Note: the PDK is modified. The flow below ran on IHP SG13G2 with a modified .lib file, in which the cells' delays, pin capacitances and power were randomly rescaled. The results are therefore not those of the original IHP SG13G2. The other PDK files (.lef, .gds, wire RC) are unchanged.

[src/rtl/gp_reg_slice_pkg.sv]
// Shared definitions for the gp_reg_slice chain: stage mode encoding and
// per-mode storage capacity.
package gp_reg_slice_pkg;

    typedef enum logic [1:0] {
        GP_RS_BYPASS = 2'd0,
        GP_RS_FWD    = 2'd1,
        GP_RS_BWD    = 2'd2,
        GP_RS_FULL   = 2'd3
    } gp_rs_mode_e;

    // Beats one stage can hold while downstream is stalled.
    function automatic int gp_rs_capacity(input int mode);
        case (mode)
            int'(GP_RS_FWD):  return 1;
            int'(GP_RS_BWD):  return 1;
            int'(GP_RS_FULL): return 2;
            default:          return 0;
        endcase
    endfunction

    function automatic bit gp_rs_mode_ok(input int mode);
        return (mode >= int'(GP_RS_BYPASS)) && (mode <= int'(GP_RS_FULL));
    endfunction

endpackage

[src/rtl/gp_reg_slice_stage.sv]
// One valid/ready register slice; MODE selects bypass, forward, backward
// (ready cut) or full skid-buffer behaviour.
module gp_reg_slice_stage
    import gp_reg_slice_pkg::*;
#(
    parameter int DATA_WIDTH = 32,
    parameter int MODE       = 1
) (
    input  logic                  clk_i,
    input  logic                  arstn_i,
    input  logic                  up_valid_i,
    input  logic [DATA_WIDTH-1:0] up_data_i,
    output logic                  up_ready_o,
    output logic                  dn_valid_o,
    output logic [DATA_WIDTH-1:0] dn_data_o,
    input  logic                  dn_ready_i,
    output logic                  busy_o
);

    if (MODE == int'(GP_RS_BYPASS)) begin : g_bypass
        logic unused_clk_rst;
        assign unused_clk_rst = clk_i ^ arstn_i;
        assign up_ready_o     = dn_ready_i;
        assign dn_valid_o     = up_valid_i;
        assign dn_data_o      = up_data_i;
        assign busy_o         = 1'b0;

    end else if (MODE == int'(GP_RS_FWD)) begin : g_fwd
        logic                  valid_q, valid_d;
        logic [DATA_WIDTH-1:0] data_q;
        logic                  load;

        assign up_ready_o = dn_ready_i | ~valid_q;
        assign load       = up_ready_o & up_valid_i;
        assign valid_d    = up_ready_o ? up_valid_i : valid_q;

        always_ff @(posedge clk_i or negedge arstn_i) begin
            if (!arstn_i) valid_q <= 1'b0;
            else          valid_q <= valid_d;
        end

        always_ff @(posedge clk_i) begin
            if (load) data_q <= up_data_i;
        end

        assign dn_valid_o = valid_q;
        assign dn_data_o  = data_q;
        assign busy_o     = valid_q;

    end else if (MODE == int'(GP_RS_BWD)) begin : g_bwd
        logic                  skid_valid_q, skid_valid_d;
        logic [DATA_WIDTH-1:0] skid_data_q;
        logic                  skid_load;

        // Upstream ready comes only from a flop, so the ready path is cut.
        assign up_ready_o   = ~skid_valid_q;
        assign skid_load    = up_valid_i & ~skid_valid_q & ~dn_ready_i;
        assign skid_valid_d = dn_ready_i ? 1'b0 : (skid_valid_q | skid_load);

        always_ff @(posedge clk_i or negedge arstn_i) begin
            if (!arstn_i) skid_valid_q <= 1'b0;
            else          skid_valid_q <= skid_valid_d;
        end

        always_ff @(posedge clk_i) begin
            if (skid_load) skid_data_q <= up_data_i;
        end

        assign dn_valid_o = up_valid_i | skid_valid_q;
        assign dn_data_o  = skid_valid_q ? skid_data_q : up_data_i;
        assign busy_o     = skid_valid_q;

    end else if (MODE == int'(GP_RS_FULL)) begin : g_full
        logic                  out_valid_q, out_valid_d;
        logic                  skid_valid_q, skid_valid_d;
        logic [DATA_WIDTH-1:0] out_data_q, skid_data_q;
        logic                  out_load, skid_load;

        assign up_ready_o = ~skid_valid_q;
        assign out_load   = ~out_valid_q | dn_ready_i;

        always_comb begin
            out_valid_d  = out_valid_q;
            skid_valid_d = skid_valid_q;
            skid_load    = 1'b0;
            if (out_load) begin
                // Skid beat is older than anything upstream, so it goes first.
                out_valid_d  = skid_valid_q | up_valid_i;
                skid_valid_d = 1'b0;
            end else if (up_valid_i && !skid_valid_q) begin
                skid_valid_d = 1'b1;
                skid_load    = 1'b1;
            end
        end

        always_ff @(posedge clk_i or negedge arstn_i) begin
            if (!arstn_i) begin
                out_valid_q  <= 1'b0;
                skid_valid_q <= 1'b0;
            end else begin
                out_valid_q  <= out_valid_d;
                skid_valid_q <= skid_valid_d;
            end
        end

        always_ff @(posedge clk_i) begin
            if (out_load)  out_data_q  <= skid_valid_q ? skid_data_q : up_data_i;
            if (skid_load) skid_data_q <= up_data_i;
        end

        assign dn_valid_o = out_valid_q;
        assign dn_data_o  = out_data_q;
        assign busy_o     = out_valid_q | skid_valid_q;

    end else begin : g_bad_mode
        $error("gp_reg_slice_stage: MODE=%0d is not a valid mode (0..3)", MODE);
    end

endmodule

[src/rtl/gp_reg_slice_chain.sv]
// Cascade of STAGES identical register slices between an RX and a TX
// valid/ready channel; busy_o flags any stage holding a beat.
module gp_reg_slice_chain
    import gp_reg_slice_pkg::*;
#(
    parameter int DATA_WIDTH = 32,
    parameter int STAGES     = 1,
    parameter int MODE       = 1
) (
    input  logic                  clk_i,
    input  logic                  arstn_i,
    output logic                  rx_ready_o,
    input  logic                  rx_valid_i,
    input  logic [DATA_WIDTH-1:0] rx_data_i,
    input  logic                  tx_ready_i,
    output logic                  tx_valid_o,
    output logic [DATA_WIDTH-1:0] tx_data_o,
    output logic                  busy_o
);

    if (STAGES < 1 || DATA_WIDTH < 1 || !gp_rs_mode_ok(MODE)) begin : g_bad_params
        $error("gp_reg_slice_chain: bad parameters DATA_WIDTH=%0d STAGES=%0d MODE=%0d",
               DATA_WIDTH, STAGES, MODE);
    end

    logic [STAGES-1:0] stage_busy;

    // Each link is owned by one generate block, so no signal loops back on itself.
    for (genvar gi = 0; gi < STAGES; gi++) begin : g_stage
        logic                  up_valid, up_ready, dn_valid, dn_ready;
        logic [DATA_WIDTH-1:0] up_data, dn_data;

        if (gi == 0) begin : g_head
            assign up_valid = rx_valid_i;
            assign up_data  = rx_data_i;
        end else begin : g_link
            assign up_valid = g_stage[gi-1].dn_valid;
            assign up_data  = g_stage[gi-1].dn_data;
        end

        if (gi == STAGES - 1) begin : g_tail
            assign dn_ready = tx_ready_i;
        end else begin : g_next
            assign dn_ready = g_stage[gi+1].up_ready;
        end

        gp_reg_slice_stage #(
            .DATA_WIDTH (DATA_WIDTH),
            .MODE       (MODE)
        ) u_stage (
            .clk_i      (clk_i),
            .arstn_i    (arstn_i),
            .up_valid_i (up_valid),
            .up_data_i  (up_data),
            .up_ready_o (up_ready),
            .dn_valid_o (dn_valid),
            .dn_data_o  (dn_data),
            .dn_ready_i (dn_ready),
            .busy_o     (stage_busy[gi])
        );
    end

    assign rx_ready_o = g_stage[0].up_ready;
    assign tx_valid_o = g_stage[STAGES-1].dn_valid;
    assign tx_data_o  = g_stage[STAGES-1].dn_data;
    assign busy_o     = |stage_busy;

endmodule

[config.mk]
export PLATFORM = ihp-sg13g2
export DESIGN_NAME = gp_reg_slice_chain
export DESIGN_NICKNAME = d
export VERILOG_FILES = /design/src/rtl/gp_reg_slice_pkg.sv /design/src/rtl/gp_reg_slice_stage.sv /design/src/rtl/gp_reg_slice_chain.sv
export SDC_FILE = /design/constraint.sdc
export NUM_CORES = 1
export LEC_CHECK = 0
export BUFFER_PORTS_ARGS = -buffer_cell sg13g2_buf_2
export CAP_MARGIN = 10
export CORE_UTILIZATION = 46
export CTS_CLUSTER_SIZE = 6
export DETAILED_ROUTE_END_ITERATION = 8
export LIB_FILES = /design/modified/sg13g2_stdcell_typ_1p20V_25C.lib
export PLACE_DENSITY = 0.84
export SKIP_CTS_REPAIR_TIMING = 1
export SYNTH_ARGS = -nofsm -noshare
export SYNTH_HDL_FRONTEND = slang
export SYNTH_SLANG_ARGS = --single-unit
[constraint.sdc]
create_clock -name clk_i -period 1.18 [get_ports clk_i]
set_input_delay 0 -clock clk_i [delete_from_list [all_inputs] [get_ports clk_i]]
set_output_delay 0 -clock clk_i [all_outputs]
set_load 0.01 [all_outputs]
[ihp-sg13g2_excerpts/config.mk]
# Excerpt of ihp-sg13g2/config.mk
# The design's config.mk overrides what is set with ?=.
export DONT_USE_CELLS += \
sg13g2_lgcp_1 \
sg13g2_sighold \
sg13g2_slgcp_1 \
sg13g2_dfrbp_2
export IO_PLACER_V ?= Metal2
export IO_PLACER_H ?= Metal3
export CORE_MARGIN ?= 17.5
export PLACE_DENSITY ?= 0.65
export MIN_ROUTING_LAYER    ?= Metal2
export MAX_ROUTING_LAYER    ?= Metal5
[ihp-sg13g2_excerpts/tech.lef]
# Excerpt of ihp-sg13g2/lef/sg13g2_tech.lef
LAYER Metal2
  TYPE ROUTING ;
  DIRECTION VERTICAL ;
  PITCH 0.48 ;
  WIDTH 0.20 ;
END Metal2
LAYER Metal3
  TYPE ROUTING ;
  DIRECTION HORIZONTAL ;
  PITCH 0.42 ;
  WIDTH 0.20 ;
END Metal3
LAYER Metal4
  TYPE ROUTING ;
  DIRECTION VERTICAL ;
  PITCH 0.48 ;
  WIDTH 0.20 ;
END Metal4
LAYER Metal5
  TYPE ROUTING ;
  DIRECTION HORIZONTAL ;
  PITCH 0.42 ;
  WIDTH 0.20 ;
END Metal5
# Excerpt of ihp-sg13g2/lef/sg13g2_stdcell.lef
SITE CoreSite
  CLASS CORE ;
  SIZE 0.48 BY 3.78 ;
END CoreSite
[ihp-sg13g2_excerpts/setRC.tcl]
# Excerpt of ihp-sg13g2/setRC.tcl
# kohm/um and pF/um, for estimates until the routed wires are extracted.
set_layer_rc -layer Metal2 -resistance 2.53519E-03 -capacitance 1.69121E-04
set_layer_rc -layer Metal3 -resistance 1.54329E-03 -capacitance 1.82832E-04
set_layer_rc -layer Metal4 -resistance 6.31424E-04 -capacitance 1.66454E-04
set_layer_rc -layer Metal5 -resistance 6.84051E-04 -capacitance 8.57431E-05
set_wire_rc -signal -resistance 2.07259E-03 -capacitance 1.73072E-04
set_wire_rc -clock -resistance 2.48603E-03 -capacitance 1.44812E-04
[ihp-sg13g2_excerpts/modified/cells.lib]
/* modified .lib (not the original values) */
/* Excerpt of the modified library that the flow read. It holds, for a selection of cell families,
   the type with the most total area after synthesis of run 1. It also covers part of the worst
   setup path after layout of run 1. Delay tables are given for some arcs of that path, cut to the
   rows and columns near its slews and loads. Of an arc's conditions, only those that set its delay
   on the path are kept. Further tables are examples, with their first few index points only. Other
   cells, attributes and tables are omitted. */
/* /design/modified/sg13g2_stdcell_typ_1p20V_25C.lib (modified) */
library (sg13g2_stdcell_typ_1p20V_25C) {
  delay_model : table_lookup;
  capacitive_load_unit (1,pf);
  leakage_power_unit : "1pW";
  time_unit : "1ns";
  voltage_unit : "1V";
  nom_voltage : 1.2;
  power_lut_template (POWER_7x7ds1) {
    variable_1 : input_transition_time;
    variable_2 : total_output_net_capacitance;
  }
  lu_table_template (TIMING_DELAY_7x7ds1) {
    variable_1 : input_net_transition;
    variable_2 : total_output_net_capacitance;
  }
  power_lut_template (passive_POWER_7x1ds1) {
    variable_1 : input_transition_time;
  }
  cell (sg13g2_buf_1) {
    area : 7.2576;
    pin (X) {
      direction : "output";
      function : "A";
      max_capacitance : 0.3;
      timing () {
        related_pin : "A";
        timing_sense : positive_unate;
        timing_type : combinational;
        cell_rise (TIMING_DELAY_7x7ds1) {
          index_1 ("0.0186, 0.0966");
          index_2 ("0.0234, 0.039, 0.0648");
          values ( \
            "0.169513, 0.23357, 0.339304", \
            "0.219365, 0.283526, 0.389094" \
          );
        }
      }
    }
    pin (A) {
      direction : "input";
      capacitance : 0.00205968;
    }
  }
  cell (sg13g2_buf_2) {
    area : 9.072;
    pin (X) {
      direction : "output";
      function : "A";
      max_capacitance : 0.6;
      timing () {
        related_pin : "A";
        timing_sense : positive_unate;
        timing_type : combinational;
        cell_fall (TIMING_DELAY_7x7ds1) {
          index_1 ("0.0186, 0.0966, 0.174");
          index_2 ("0.001, 0.0468");
          values ( \
            "0.0897401, 0.180175", \
            "0.143073, 0.235419", \
            "0.178138, 0.273283" \
          );
        }
      }
    }
    pin (A) {
      direction : "input";
      capacitance : 0.00238353;
    }
  }
  cell (sg13g2_buf_8) {
    area : 23.5872;
    cell_leakage_power : 900.497;
    pin (X) {
      direction : "output";
      function : "A";
      max_capacitance : 2.4;
      internal_power () {
        related_pin : "A";
        rise_power (POWER_7x7ds1) {
          index_1 ("0.0186, 0.0966");
          index_2 ("0.001, 0.1872, 0.312");
          values ( \
            "0.0424419, 0.0472959, 0.0475415", \
            "0.0416058, 0.0449647, 0.046126" \
          );
        }
      }
    }
    pin (A) {
      direction : "input";
      capacitance : 0.00779486;
    }
  }
  cell (sg13g2_dfrbpq_1) {
    area : 48.9888;
    cell_leakage_power : 612.619;
    pin (Q) {
      direction : "output";
      function : "IQ";
      max_capacitance : 0.3;
      timing () {
        related_pin : "CLK";
        timing_sense : non_unate;
        timing_type : rising_edge;
        cell_rise (TIMING_DELAY_7x7ds1) {
          index_1 ("0.0186, 0.0966");
          index_2 ("0.001, 0.0234, 0.039");
          values ( \
            "0.228216, 0.323472, 0.386713", \
            "0.283069, 0.379165, 0.442576" \
          );
        }
      }
    }
    pin (CLK) {
      direction : "input";
      capacitance : 0.00224344;
      internal_power () {
        rise_power (passive_POWER_7x1ds1) {
          index_1 ("0.0186, 0.0966");
          values ( \
            "0.0175644, 0.0169502" \
          );
        }
      }
    }
    pin (D) {
      direction : "input";
      capacitance : 0.00114989;
    }
    pin (RESET_B) {
      direction : "input";
      capacitance : 0.00412019;
    }
    ff (IQ,IQN) {
      clear : "RESET_B'";
      clocked_on : "CLK";
      next_state : "D";
    }
  }
  cell (sg13g2_dlygate4sd3_1) {
    area : 16.3296;
    pin (X) {
      direction : "output";
      function : "A";
      max_capacitance : 0.3;
      timing () {
        related_pin : "A";
        timing_sense : positive_unate;
        timing_type : combinational;
        cell_fall (TIMING_DELAY_7x7ds1) {
          index_1 ("0.0186, 0.0966");
          index_2 ("0.001, 0.0234");
          values ( \
            "0.527627, 0.642466", \
            "0.59105, 0.705854" \
          );
        }
      }
    }
    pin (A) {
      direction : "input";
      capacitance : 0.00136659;
    }
  }
  cell (sg13g2_mux2_1) {
    area : 18.144;
    cell_leakage_power : 248.802;
    pin (X) {
      direction : "output";
      function : "(!S*A0)+(S*A1)";
      max_capacitance : 0.3;
      internal_power () {
        related_pin : "S";
        rise_power (POWER_7x7ds1) {
          index_1 ("0.0186, 0.0966, 0.174");
          index_2 ("0.001, 0.0234, 0.039");
          values ( \
            "0.00807833, 0.00841706, 0.00844153", \
            "0.00799703, 0.00831859, 0.00837057", \
            "0.00796926, 0.00822781, 0.00828263" \
          );
        }
      }
    }
    pin (A0) {
      direction : "input";
      capacitance : 0.00189077;
    }
    pin (A1) {
      direction : "input";
      capacitance : 0.00196153;
    }
    pin (S) {
      direction : "input";
      capacitance : 0.00343421;
    }
  }
  cell (sg13g2_mux2_2) {
    area : 19.9584;
    pin (X) {
      direction : "output";
      function : "(!S*A0)+(S*A1)";
      max_capacitance : 0.6;
      timing () {
        related_pin : "S";
        timing_sense : negative_unate;
        timing_type : combinational;
        when : "(A0 * !A1)";
        cell_fall (TIMING_DELAY_7x7ds1) {
          index_1 ("0.0966, 0.174, 0.3294");
          index_2 ("0.001, 0.0468, 0.078");
          values ( \
            "0.183651, 0.258555, 0.294503", \
            "0.203893, 0.278612, 0.314719", \
            "0.233003, 0.30768, 0.343606" \
          );
        }
      }
    }
    pin (A0) {
      direction : "input";
      capacitance : 0.00188501;
    }
    pin (A1) {
      direction : "input";
      capacitance : 0.00195518;
    }
    pin (S) {
      direction : "input";
      capacitance : 0.00342868;
    }
  }
  cell (sg13g2_nand2_2) {
    area : 10.8864;
    pin (Y) {
      direction : "output";
      function : "!(A*B)";
      max_capacitance : 0.6;
      timing () {
        related_pin : "B";
        timing_sense : negative_unate;
        timing_type : combinational;
        cell_rise (TIMING_DELAY_7x7ds1) {
          index_1 ("0.0186, 0.0966");
          index_2 ("0.001, 0.0468");
          values ( \
            "0.0216592, 0.0794857", \
            "0.04292, 0.117484" \
          );
        }
      }
    }
    pin (A) {
      direction : "input";
      capacitance : 0.00575937;
    }
    pin (B) {
      direction : "input";
      capacitance : 0.00588452;
    }
  }
  cell (sg13g2_nand2b_2) {
    area : 14.5152;
    cell_leakage_power : 222.485;
    pin (Y) {
      direction : "output";
      function : "!(!A_N*B)";
      max_capacitance : 0.6;
      timing () {
        related_pin : "A_N";
        timing_sense : positive_unate;
        timing_type : combinational;
        cell_fall (TIMING_DELAY_7x7ds1) {
          index_1 ("0.0186, 0.0966");
          index_2 ("0.001, 0.0468, 0.078");
          values ( \
            "0.074108, 0.165645, 0.224377", \
            "0.107701, 0.199435, 0.258243" \
          );
        }
      }
    }
    pin (A_N) {
      direction : "input";
      capacitance : 0.00226567;
    }
    pin (B) {
      direction : "input";
      capacitance : 0.00578413;
    }
  }
  cell (sg13g2_tiehi) {
    area : 7.2576;
    cell_leakage_power : 77.2279;
    pin (L_HI) {
      direction : "output";
      function : "1";
    }
  }
}
(results with the modified .lib)
### After elaboration in Yosys (flattened, before gate mapping)

Cells that the tools add are included.

* register bits: 33
* input port bits: 36
* output and inout port bits: 35
* logic and storage cells: 5

* bitwise gates (word level): 3

Operators with widths (count)
* $and A1 B1 Y1: 1
* $not A1 Y1: 1
* $or A1 B1 Y1: 1

### Longest topological paths before layout

Gate-level depths: netlist of run 1.

* word-level depth: 3
* gate-level depth with buffers: 4
* gate-level depth less buffers: 3

### Worst setup path before layout of run 1

Ideal clock, no wire load.

* path kind: register to register
* start: reg g_stage[0].u_stage.g_fwd.valid_q
* end: reg g_stage[0].u_stage.g_fwd.data_q[0]
* library setup time: 0.177 ns
* data arrival time: 0.742 ns
* data required time: 1.003 ns
* setup slack: 0.261 ns
* cell stages (with the launch flop): 5
* path buffers: 1
* period minus slack after synthesis: 0.919 ns
* cells stage by stage: dfrbpq_1 > nand2b_2 > nand2_2 > buf_8 > mux2_1

* longest elaborated chain between the ends: 3

RTL lines
* start: declaration: line gp_reg_slice_stage.sv:29 `logic valid_q, valid_d;`
* start signal: assignment: line gp_reg_slice_stage.sv:39 `else valid_q <= valid_d;`
* $not A1 Y1: line gp_reg_slice_stage.sv:33 `assign up_ready_o = dn_ready_i | ~valid_q;`
* $or A1 B1 Y1: line gp_reg_slice_stage.sv:33
* named net rx_ready_o: line gp_reg_slice_chain.sv:12 `output logic rx_ready_o,`
* $and A1 B1 Y1: line gp_reg_slice_stage.sv:34 `assign load = up_ready_o & up_valid_i;`
* end signal: assignment: line gp_reg_slice_stage.sv:43 `if (load) data_q <= up_data_i;`
* end: declaration: line gp_reg_slice_stage.sv:30 `logic [DATA_WIDTH-1:0] data_q;`

The timed path passes the listed nets, and every way through them passes these cells.
A chain may end at the register's enable or synchronous reset.

### Worst setup path in the final report of run 1

* start: in tx_ready_i
* end: reg g_stage[0].u_stage.g_fwd.data_q[29]

* longest elaborated chain between the ends: 2

RTL lines
* start: declaration: line gp_reg_slice_chain.sv:15 `input logic tx_ready_i,`
* $or A1 B1 Y1: line gp_reg_slice_stage.sv:33
* $and A1 B1 Y1: line gp_reg_slice_stage.sv:34

No other way between the ends.

### The excerpt's cells in the synthesized netlist of run 1

Cells by type
* dfrbpq_1: count 33, area of all instances 1616.6 sq um
* mux2_1: count 30, area of all instances 544.3 sq um
* buf_8: count 3, area of all instances 70.8 sq um
* mux2_2: count 2, area of all instances 39.9 sq um
* nand2b_2: count 1, area of all instances 14.5 sq um
* nand2_2: count 1, area of all instances 10.9 sq um
* buf_1: count 1, area of all instances 7.3 sq um
* tiehi: count 1, area of all instances 7.3 sq um
* types not in the excerpt (1): count 1, area of all instances 9.1 sq um
* all cells: count 73, area of all instances 2320.6 sq um

### Cell delays on the worst setup path of the routed design of run 1

Extracted parasitics: loads include the wires, and delays are computed at the effective capacitance, not at the whole load.

* path kind: input to register
* input arrival: 0.0000 ns

Arc by arc
* dlygate4sd3_1: arc A -> X, edge in and out fall -> fall, wire delay to the input 0.0000 ns, input slew 0.0000 ns, fanout 1, load 0.0051 pF, cell delay 0.5335 ns
* buf_2: arc A -> X, edge in and out fall -> fall, wire delay to the input 0.0000 ns, input slew 0.0627 ns, fanout 1, load 0.0044 pF, cell delay 0.1267 ns
* nand2b_2: arc A_N -> Y, edge in and out fall -> fall, wire delay to the input 0.0000 ns, input slew 0.0323 ns, fanout 3, load 0.0184 pF, cell delay 0.1147 ns
* nand2_2: arc B -> Y, edge in and out fall -> rise, wire delay to the input 0.0003 ns, input slew 0.0684 ns, fanout 8, load 0.0386 pF, cell delay 0.0911 ns
* buf_1: arc A -> X, edge in and out rise -> rise, wire delay to the input 0.0008 ns, input slew 0.0848 ns, fanout 4, load 0.0240 pF, cell delay 0.2143 ns
* mux2_2: arc S -> X, edge in and out rise -> fall, wire delay to the input 0.0002 ns, input slew 0.1533 ns, fanout 1, load 0.0030 pF, cell delay 0.2018 ns

* data arrival time: 1.2835 ns
* data required time: 1.3429 ns
* setup slack: 0.0594 ns

(results with the modified .lib)
==> metrics.yaml, run 1 <==
outcome:
  status: "completed"
sta:
  max_freq_ghz: 0.892
  setup_viol: 0
  fin_ws_ps: 59.4
  holdWs_ps: 417
  fin_crit_sh_pct: 95.0
  rsz0062_at_grt: "no"
  fin_skew_ps: 5.29
  worst_pin_slew_ps: 153
  report.final.slew_viol_count: 0
  setup-tns-final_ps: 0
  slew_headroom_pct: 93.9
  hold_violations: 0
  fin_crit_ps: 1120
  drv_fanout: 0
layout:
  n_antenna_cell: 0
  num-nets-final: 257
  layout_common_cells: "buf_2 (80), dlygate4sd3_1 (35), dfrbpq_1 (33), tiehi (32), mux2_1 (30)"
  final_common_cell: "buf_2"
  drive_above_1_share_pct: 41.2
  area_growth_pct: 68.5
  utilization_pct: 81.4
grt:
  grt_pass1_vias: 996
  track_usage_pct: 6.37
  antenna_found_initial: 0
  grt_max_degree: 9
  gr-total-overflow: 0
  grt_first_pass_wirelength_mm: 7.39
floorplanning:
  well_tap_count: 0
  initial_utilization_pct: 48.3
  die_w_um: 106
  ios: 71
  rows: 18
  core-area_mm2: 0.00480
  dieArea_mm2: 0.0112
  die_y_um: 106
clock_tree:
  clockRootBuffer: "buf_4"
  htree_levels: 3
  cts.clk_slew.worst_paths_ps: 60
  clock-sinks: 33
  numCtsBuffers: 9
  cts_buffer_depth: 2
  cts_tree: "built"
  clkLatencyLatePin_ps: 330
min_path:
  hold_class: "reg2reg"
  min_from: "g_stage[0].u_stage.dn_data_o[11]"
yosys:
  synth_cells: 73
  synth.distinct_cells: 9
  syn-cell-area_mm2: 0.00232
  synth_seq_area_share_pct: 69.7
  ys_ff_latch: 33
  avgSynthCellArea_um2: 31.8
  ys_warn_count: 1
routing:
  drt_iter0_drc: 36
  post-route-drc-count: 0
  detail_route.wirelength_mm: 5.98
  wl_per_cell_um: 26.5
  vias: 1070
  via_per_inst: 4.73
  drt-pass1-iter-count: 4
  ant_nets: 0
run:
  drv_cap: 0
pwr:
  peakVddDrop_uv: 7300
  finalPower_w: 0.00384
  p_leak_nw: 123
  powerDensity_mw_per_mm2: 983
worst_setup_path:
  arrival_ps: 1280
  path_cells: "dlygate4sd3_1 > buf_2 > nand2b_2 > nand2_2 > buf_1 > mux2_2"
  crit_required_ps: 1340
  slowest_stage: "dlygate4sd3_1"
  cp-start-kind: "input port"
  end_kind: "flop"
  path_max_fanout: 8
  critical_path_class: "in2reg"
  slowest_delay_ps: 530
  crit_start: "tx_ready_i"
  regToRegStartpoint: "g_stage[0].u_stage.busy_o"
place:
  gp_congestion: 0.590
  portBuffers: 70
  dp_hpwl_mm: 4.15
  place_ws_ps: 63.1
## per-layer routing
metal	GRT usage, %	wire length (µm)	vias up
Metal5	0	0	-
Metal4	0	64	0
Metal3	9.66	2330	16
Metal2	16.7	3590	504
Metal1	-	-	550
## path summary, 6_finish.rpt
path                                               endpoint  slack [ps]  cells past startpoint
max reg2reg                g_stage[0].u_stage.dn_data_o[29]         110                      4
min                        g_stage[0].u_stage.dn_data_o[11]         420                      1
min in group asynchronous         g_stage[0].u_stage.busy_o         470                      2
max                        g_stage[0].u_stage.dn_data_o[29]          60                      6
max in group asynchronous         g_stage[0].u_stage.busy_o         680                      2
min reg2reg                g_stage[0].u_stage.dn_data_o[11]         420                      1
## final cells by class
type	count	area, µm²
Clock buffer	16	194
Fill cell	159	891
Multi-Input combinational cell	35	619
Sequential cell	33	1620
Tie cell	32	232
Timing Repair Buffer	110	1250
## state kept, by name (all words and copies together) (netlist names)
register                   count
g_stage.u_stage.dn_data_o     32
g_stage.u_stage.busy_o         1
## power breakdown
group          internal (W)  total, W  switching (W)
Clock              0.000447  0.000691       0.000243
Combinational      0.000287  0.000442       0.000155
Sequential          0.00266   0.00271      0.0000502
Total               0.00340   0.00384       0.000449
## cell families (layout without fill, tap and decap cells)
family | after synthesis | count (layout) | synth area share, %
buffers and inverters | 4 | 126 | 3.36
DFF | 33 | 33 | 69.7
muxes | 32 | 32 | 25.2
other | 1 | 32 | 0.313
and+or+nand+nor | 3 | 3 | 1.49
## critical path, delay by kind of cell
kind / cells / cell delay, ps
buffers and inverters: 3 / 870
multiplexers: 1 / 200
AND/OR/NAND/NOR: 2 / 200
## cell usage after synthesis
cell / count / area, µm²
dfrbpq_1: 33 / 1620
mux2_1: 30 / 544
buf_8: 3 / 70.8
mux2_2: 2 / 39.9
buf_1: 1 / 7.26
nand2_2: 1 / 10.9
nand2b_1: 1 / 9.07
nand2b_2: 1 / 14.5
tiehi: 1 / 7.26
## stage by stage
stage | instances | instance area (µm²)
final | 226 | 3910
after global routing | 226 | 3910
after CTS | 191 | 3330
after detailed placement | 175 | 3140
after global placement | 175 | 3140
after floorplan | 104 | 2550
Power figures use the tool's default switching activity.
==> run 2, diff against run 1 <==
--- a/config.mk
+++ b/config.mk
@@ -12,6 +12,7 @@
 export DETAILED_ROUTE_END_ITERATION = 8
 export LIB_FILES = /design/modified/sg13g2_stdcell_typ_1p20V_25C.lib
 export PLACE_DENSITY = 0.84
+export SETUP_SLACK_MARGIN = 0.15
 export SKIP_CTS_REPAIR_TIMING = 1
 export SYNTH_ARGS = -nofsm -noshare
 export SYNTH_HDL_FRONTEND = slang
(results with the modified .lib)
==> run 2 against run 1 <==
Against the previous run: setup slack better by 99 ps; sequential share of layout area is 1.0 points lower; utilization is 2.2 points higher; critical path depth is 2 lower; final area is 2.7% higher; register-to-register slack better by 50 ps; global-route usage stayed put; combinational power is 5.7% higher; die area stayed put; first-iteration DRC count is 22% lower.
==> metrics.yaml, run 2 (same netlist as run 1, synthesis figures left out) <==
routing:
  detail_route.wirelength_mm: 6.12
  ant_nets: 0
  routed.top_layer: "Metal4"
  drt-pass1-iter-count: 4
  wl_metal2_mm: 3.70
  via_per_inst: 4.58
  route.metal4.wl_um: 76
  post-route-drc-count: 0
  vias: 1057
  drt_iter0_drc: 28
  wl_per_cell_um: 26.5
  wl_metal3_mm: 2.35
sta:
  fin_skew_ps: 3.33
  hold_violations: 0
  report.final.slew_viol_count: 0
  max_freq_ghz: 0.979
  worst_pin_slew_ps: 173
  setup-tns-final_ps: 0
  rsz0062_at_grt: "yes"
  drv_fanout: 0
  setup_viol: 0
  fin_crit_ps: 1020
  slew_headroom_pct: 93.1
  fin_crit_sh_pct: 86.6
pwr:
  combPwrFrac_pct: 12.1
  powerDensity_mw_per_mm2: 966
  p_int_w: 0.00342
  swShare_pct: 11.9
  p_sw_w: 0.000460
  peakVddDrop_uv: 7030
  p_leak_nw: 117
  p_seq_share_pct: 70.0
  p_clk_share_pct: 18.0
worst_setup_path:
  path_cells: "nand2b_2 > nand2_2 > buf_8 > mux2_1"
  reg2reg_depth: 4
  cp-start-kind: "flop"
  critical_path_class: "reg2reg"
  slowest_delay_ps: 290
  end_kind: "flop"
  arrival_ps: 1170
  crit_required_ps: 1330
  path_max_fanout: 8
  slowest_stage: "dfrbpq_2"
clock_tree:
  htree_levels: 3
  numCtsBuffers: 9
  clkLatencyLatePin_ps: 320
  cts_tree: "built"
  clock-sinks: 33
  clockRootBuffer: "buf_4"
  cts_buffer_depth: 2
  cts.clk_slew.worst_paths_ps: 60
place:
  portBuffers: 70
  gp_congestion: 0.590
  placed_cell_area_mm2: 0.00314
  dp_hpwl_mm: 4.15
floorplanning:
  well_tap_count: 0
  die_y_um: 106
  initial_utilization_pct: 48.3
  core-area_mm2: 0.00480
  ios: 71
  rows: 18
  dieArea_mm2: 0.0112
  die_w_um: 106
outcome:
  status: "completed"
grt:
  grt_pass1_vias: 996
  antenna_found_initial: 0
  gr-total-overflow: 0
  track_usage_pct: 6.37
  grt_first_pass_wirelength_mm: 7.39
  grt_max_degree: 9
layout:
  n_antenna_cell: 0
  layout_common_cells: "buf_2 (77), dlygate4sd3_1 (34), dfrbpq_1 (32), tiehi (32), mux2_1 (30)"
  final_common_cell: "buf_2"
  num-nets-final: 262
  largest_reg_flops: 32
  area_growth_pct: 73.0
  final_cell_area_mm2: 0.00402
  drive_above_1_share_pct: 41.6
min_path:
  holdPathStages: 4
  hold_class: "in2reg"
run:
  drv_cap: 0
run 2: cell types whose count changed in the layout (fill, tap and decap cells not counted), sizes merged:
cell / before / now
dlygate4sd3: 35 / 34
buf: 91 / 97
run 2: metrics by stage:
stage	cells	utilization (%)	power [W]	hold slack [ps]	setup slack, ps
floorplan	104	-	0.00289	75.5	261
global placement	175	65.4	0.00308	220	169
detailed placement	175	65.4	0.00310	235	63.1
CTS	191	69.4	0.00376	-109	20.5
global route	231	83.6	0.00398	33.2	115
finish	231	83.6	0.00388	62.9	159
run 2: final timing paths:
kind | slack (ps) | startpoint | end
setup / recovery | 160 | g_stage[0].u_stage.busy_o | g_stage[0].u_stage.dn_data_o[21]
max in group asynchronous | 670 | arstn_i | g_stage[0].u_stage.busy_o
setup reg to reg | 160 | g_stage[0].u_stage.busy_o | g_stage[0].u_stage.dn_data_o[21]
min in group asynchronous | 480 | arstn_i | g_stage[0].u_stage.busy_o
hold reg to reg | 420 | g_stage[0].u_stage.dn_data_o[26] | g_stage[0].u_stage.dn_data_o[26]
hold / removal | 60 | tx_ready_i | g_stage[0].u_stage.busy_o
run 2: worst max-delay path, delay by kind of cell (launching register included):
| family | cells | cell delay, ps |
|---|---|---|
| mux | 1 | 140 |
| buf+inv | 1 | 200 |
| simple gates | 2 | 210 |
| flops | 1 | 290 |
run 2: layout make-up:
| cell class | count | area [µm²] |
|---|---|---|
| Sequential cell | 33 | 1620 |
| Timing Repair Buffer | 115 | 1350 |
| Fill cell | 154 | 786 |
| Multi-Input combinational cell | 35 | 619 |
| Tie cell | 32 | 232 |
| Clock buffer | 16 | 194 |
run 2: routing by layer:
metal / vias to the layer above / track usage [%]
Metal5: - / 0
Metal4: 0 / 0
Metal3: 16 / 9.66
Metal2: 477 / 16.7
Metal1: 564 / -
run 2: power by group through the flow:
stage               Combinational, W  Sequential (W)  Clock [W]
detailed placement          0.000351         0.00274          0
global placement            0.000343         0.00274          0
floorplan                   0.000129         0.00277          0
CTS                         0.000354         0.00271   0.000697
finish                      0.000467         0.00271   0.000697
global route                0.000501         0.00272   0.000755
==> run 3, diff against run 2 <==
--- a/config.mk
+++ b/config.mk
@@ -7,11 +7,11 @@
 export LEC_CHECK = 0
 export BUFFER_PORTS_ARGS = -buffer_cell sg13g2_buf_2
 export CAP_MARGIN = 10
-export CORE_UTILIZATION = 46
+export CORE_UTILIZATION = 49
 export CTS_CLUSTER_SIZE = 6
 export DETAILED_ROUTE_END_ITERATION = 8
 export LIB_FILES = /design/modified/sg13g2_stdcell_typ_1p20V_25C.lib
-export PLACE_DENSITY = 0.84
+export PLACE_DENSITY = 0.89
 export SETUP_SLACK_MARGIN = 0.15
 export SKIP_CTS_REPAIR_TIMING = 1
 export SYNTH_ARGS = -nofsm -noshare
==> constraint.sdc (replaced) <==
create_clock -name clk_i -period 1.2 [get_ports clk_i]
set_input_delay 0 -clock clk_i [delete_from_list [all_inputs] [get_ports clk_i]]
set_output_delay 0 -clock clk_i [all_outputs]
set_load 0.01 [all_outputs]
(results with the modified .lib)
==> run 3 against run 2 <==
Against the previous run: non-clock buffer count decreased by 5; via count decreased by 2.0%; first-iteration DRC count increased by 46%; final cell count decreased by 2.2%; clock skew increased by 10 ps; setup slack got worse by 5.7 ps; combinational power decreased by 7.5%; count of clock-buffer cells in the layout unchanged; routed wire length decreased by 4.7%.
==> metrics.yaml, run 3 (same netlist as run 1, synthesis figures left out) <==
outcome:
  status: "completed"
worst_setup_path:
  regToRegStartpoint: "g_stage[0].u_stage.busy_o"
  reg2reg_slack_ps: 200
  crit_required_ps: 1400
  critical_path_class: "in2reg"
  slowest_delay_ps: 540
  r2r_end: "g_stage[0].u_stage.dn_data_o[14]"
  path_max_fanout: 5
  path_cells: "dlygate4sd3_1 > buf_2 > nand2b_2 > nand2_2 > buf_1 > mux2_1"
  arrival_ps: 1250
  reg2reg_depth: 4
  cp-start-kind: "input port"
  end_kind: "flop"
  slowest_stage: "dlygate4sd3_1"
layout:
  area_growth_pct: 66.5
  num-nets-final: 257
  largest_reg_flops: 32
  final_cell_area_mm2: 0.00386
  final_common_cell: "buf_2"
  layout_common_cells: "buf_2 (90), dlygate4sd3_1 (35), dfrbpq_1 (33), tiehi (32), mux2_1 (30)"
  n_antenna_cell: 0
  nFillCells: 130
  drive_above_1_share_pct: 41.6
place:
  dp_hpwl_mm: 4.08
  gp_congestion: 0.543
  portBuffers: 70
  placed_cell_area_mm2: 0.00314
min_path:
  min_from: "rx_data_i[20]"
  hold_class: "in2reg"
  holdPathStages: 3
  worstHoldEndpoint: "g_stage[0].u_stage.dn_data_o[20]"
grt:
  gr-total-overflow: 0
  antenna_found_initial: 0
  track_usage_pct: 6.47
  grt_max_degree: 9
  grt_first_pass_wirelength_mm: 7.18
  grt_pass1_vias: 966
sta:
  fin_skew_ps: 13.7
  setup_viol: 0
  fin_crit_ps: 1050
  max_freq_ghz: 0.955
  drv_fanout: 0
  report.final.slew_viol_count: 0
  slew_headroom_pct: 92.8
  setup-tns-final_ps: 0
  worst_pin_slew_ps: 182
  fin_crit_sh_pct: 87.3
  hold_violations: 0
  rsz0062_at_grt: "no"
clock_tree:
  cts.clk_slew.worst_paths_ps: 90
  cts_tree: "built"
  clock-sinks: 33
  cts_buffer_depth: 2
  htree_levels: 3
  numCtsBuffers: 9
  clkLatencyLatePin_ps: 360
  clockRootBuffer: "buf_2"
run:
  drv_cap: 0
floorplanning:
  rows: 17
  well_tap_count: 0
  core-area_mm2: 0.00438
  initial_utilization_pct: 53.0
  dieArea_mm2: 0.0108
  ios: 71
  die_y_um: 104
  die_w_um: 104
pwr:
  powerDensity_mw_per_mm2: 937
  p_leak_nw: 90.5
  peakVddDrop_uv: 5400
routing:
  post-route-drc-count: 0
  vias: 1036
  drt-pass1-iter-count: 4
  drt_iter0_drc: 41
  via_per_inst: 4.58
  wl_per_cell_um: 25.8
  ant_nets: 0
  detail_route.wirelength_mm: 5.83
-- run 3: layout make-up --
class	instances	area (µm²)	share of cell area, %
Multi-Input combinational cell	35	619	16.0
Timing Repair Buffer	110	1250	32.4
Clock buffer	16	145	3.76
Sequential cell	33	1620	41.9
Tie cell	32	232	6.01
-- run 3: per-stage QoR --
stage	setup WS [ps]	utilization (%)	hold WS [ps]	instances	total power [W]
2_1_floorplan	281	-	75.5	104	0.00285
3_3_place_gp	203	71.7	226	175	0.00303
3_5_place_dp	158	71.7	227	175	0.00304
4_1_cts	130	75.0	-145	191	0.00353
5_1_grt	149	88.2	385	226	0.00370
6_report	153	88.2	421	226	0.00362
-- run 3: per-layer routing --
layer,global-route usage [%],up-vias,wire length (µm)
Metal5,0,-,0
Metal3,8.69,19,2010
Metal2,18.5,469,3730
Metal4,0,0,102
Metal1,-,548,-
-- run 3: how the worst max path moves through the flow --
| stage | from | to | slack, ps | cells past startpoint |
|---|---|---|---|---|
| final | tx_ready_i | g_stage[0].u_stage.dn_data_o[14] | 150 | 6 |
| after global placement | g_stage[0].u_stage.busy_o | g_stage[0].u_stage.dn_data_o[29] | 200 | 4 |
| after global routing | tx_ready_i | g_stage[0].u_stage.dn_data_o[29] | 150 | 6 |
| after detailed placement | g_stage[0].u_stage.busy_o | g_stage[0].u_stage.dn_data_o[29] | 160 | 4 |
| after CTS | g_stage[0].u_stage.busy_o | g_stage[0].u_stage.dn_data_o[29] | 130 | 4 |
| after floorplan | g_stage[0].u_stage.busy_o | g_stage[0].u_stage.dn_data_o[0] | 280 | 4 |
-- run 3: power by group --
part | internal, W | switching [W] | total [W]
clock | 0.000294 | 0.000243 | 0.000537
combinational | 0.000282 | 0.000149 | 0.000432
sequential | 0.00260 | 0.0000479 | 0.00265
-- run 3: worst max-delay path: cells and delay by family --
family	cells	cell delay [ps]
buf+inv	3	880
mux	1	200
simple gates	2	180
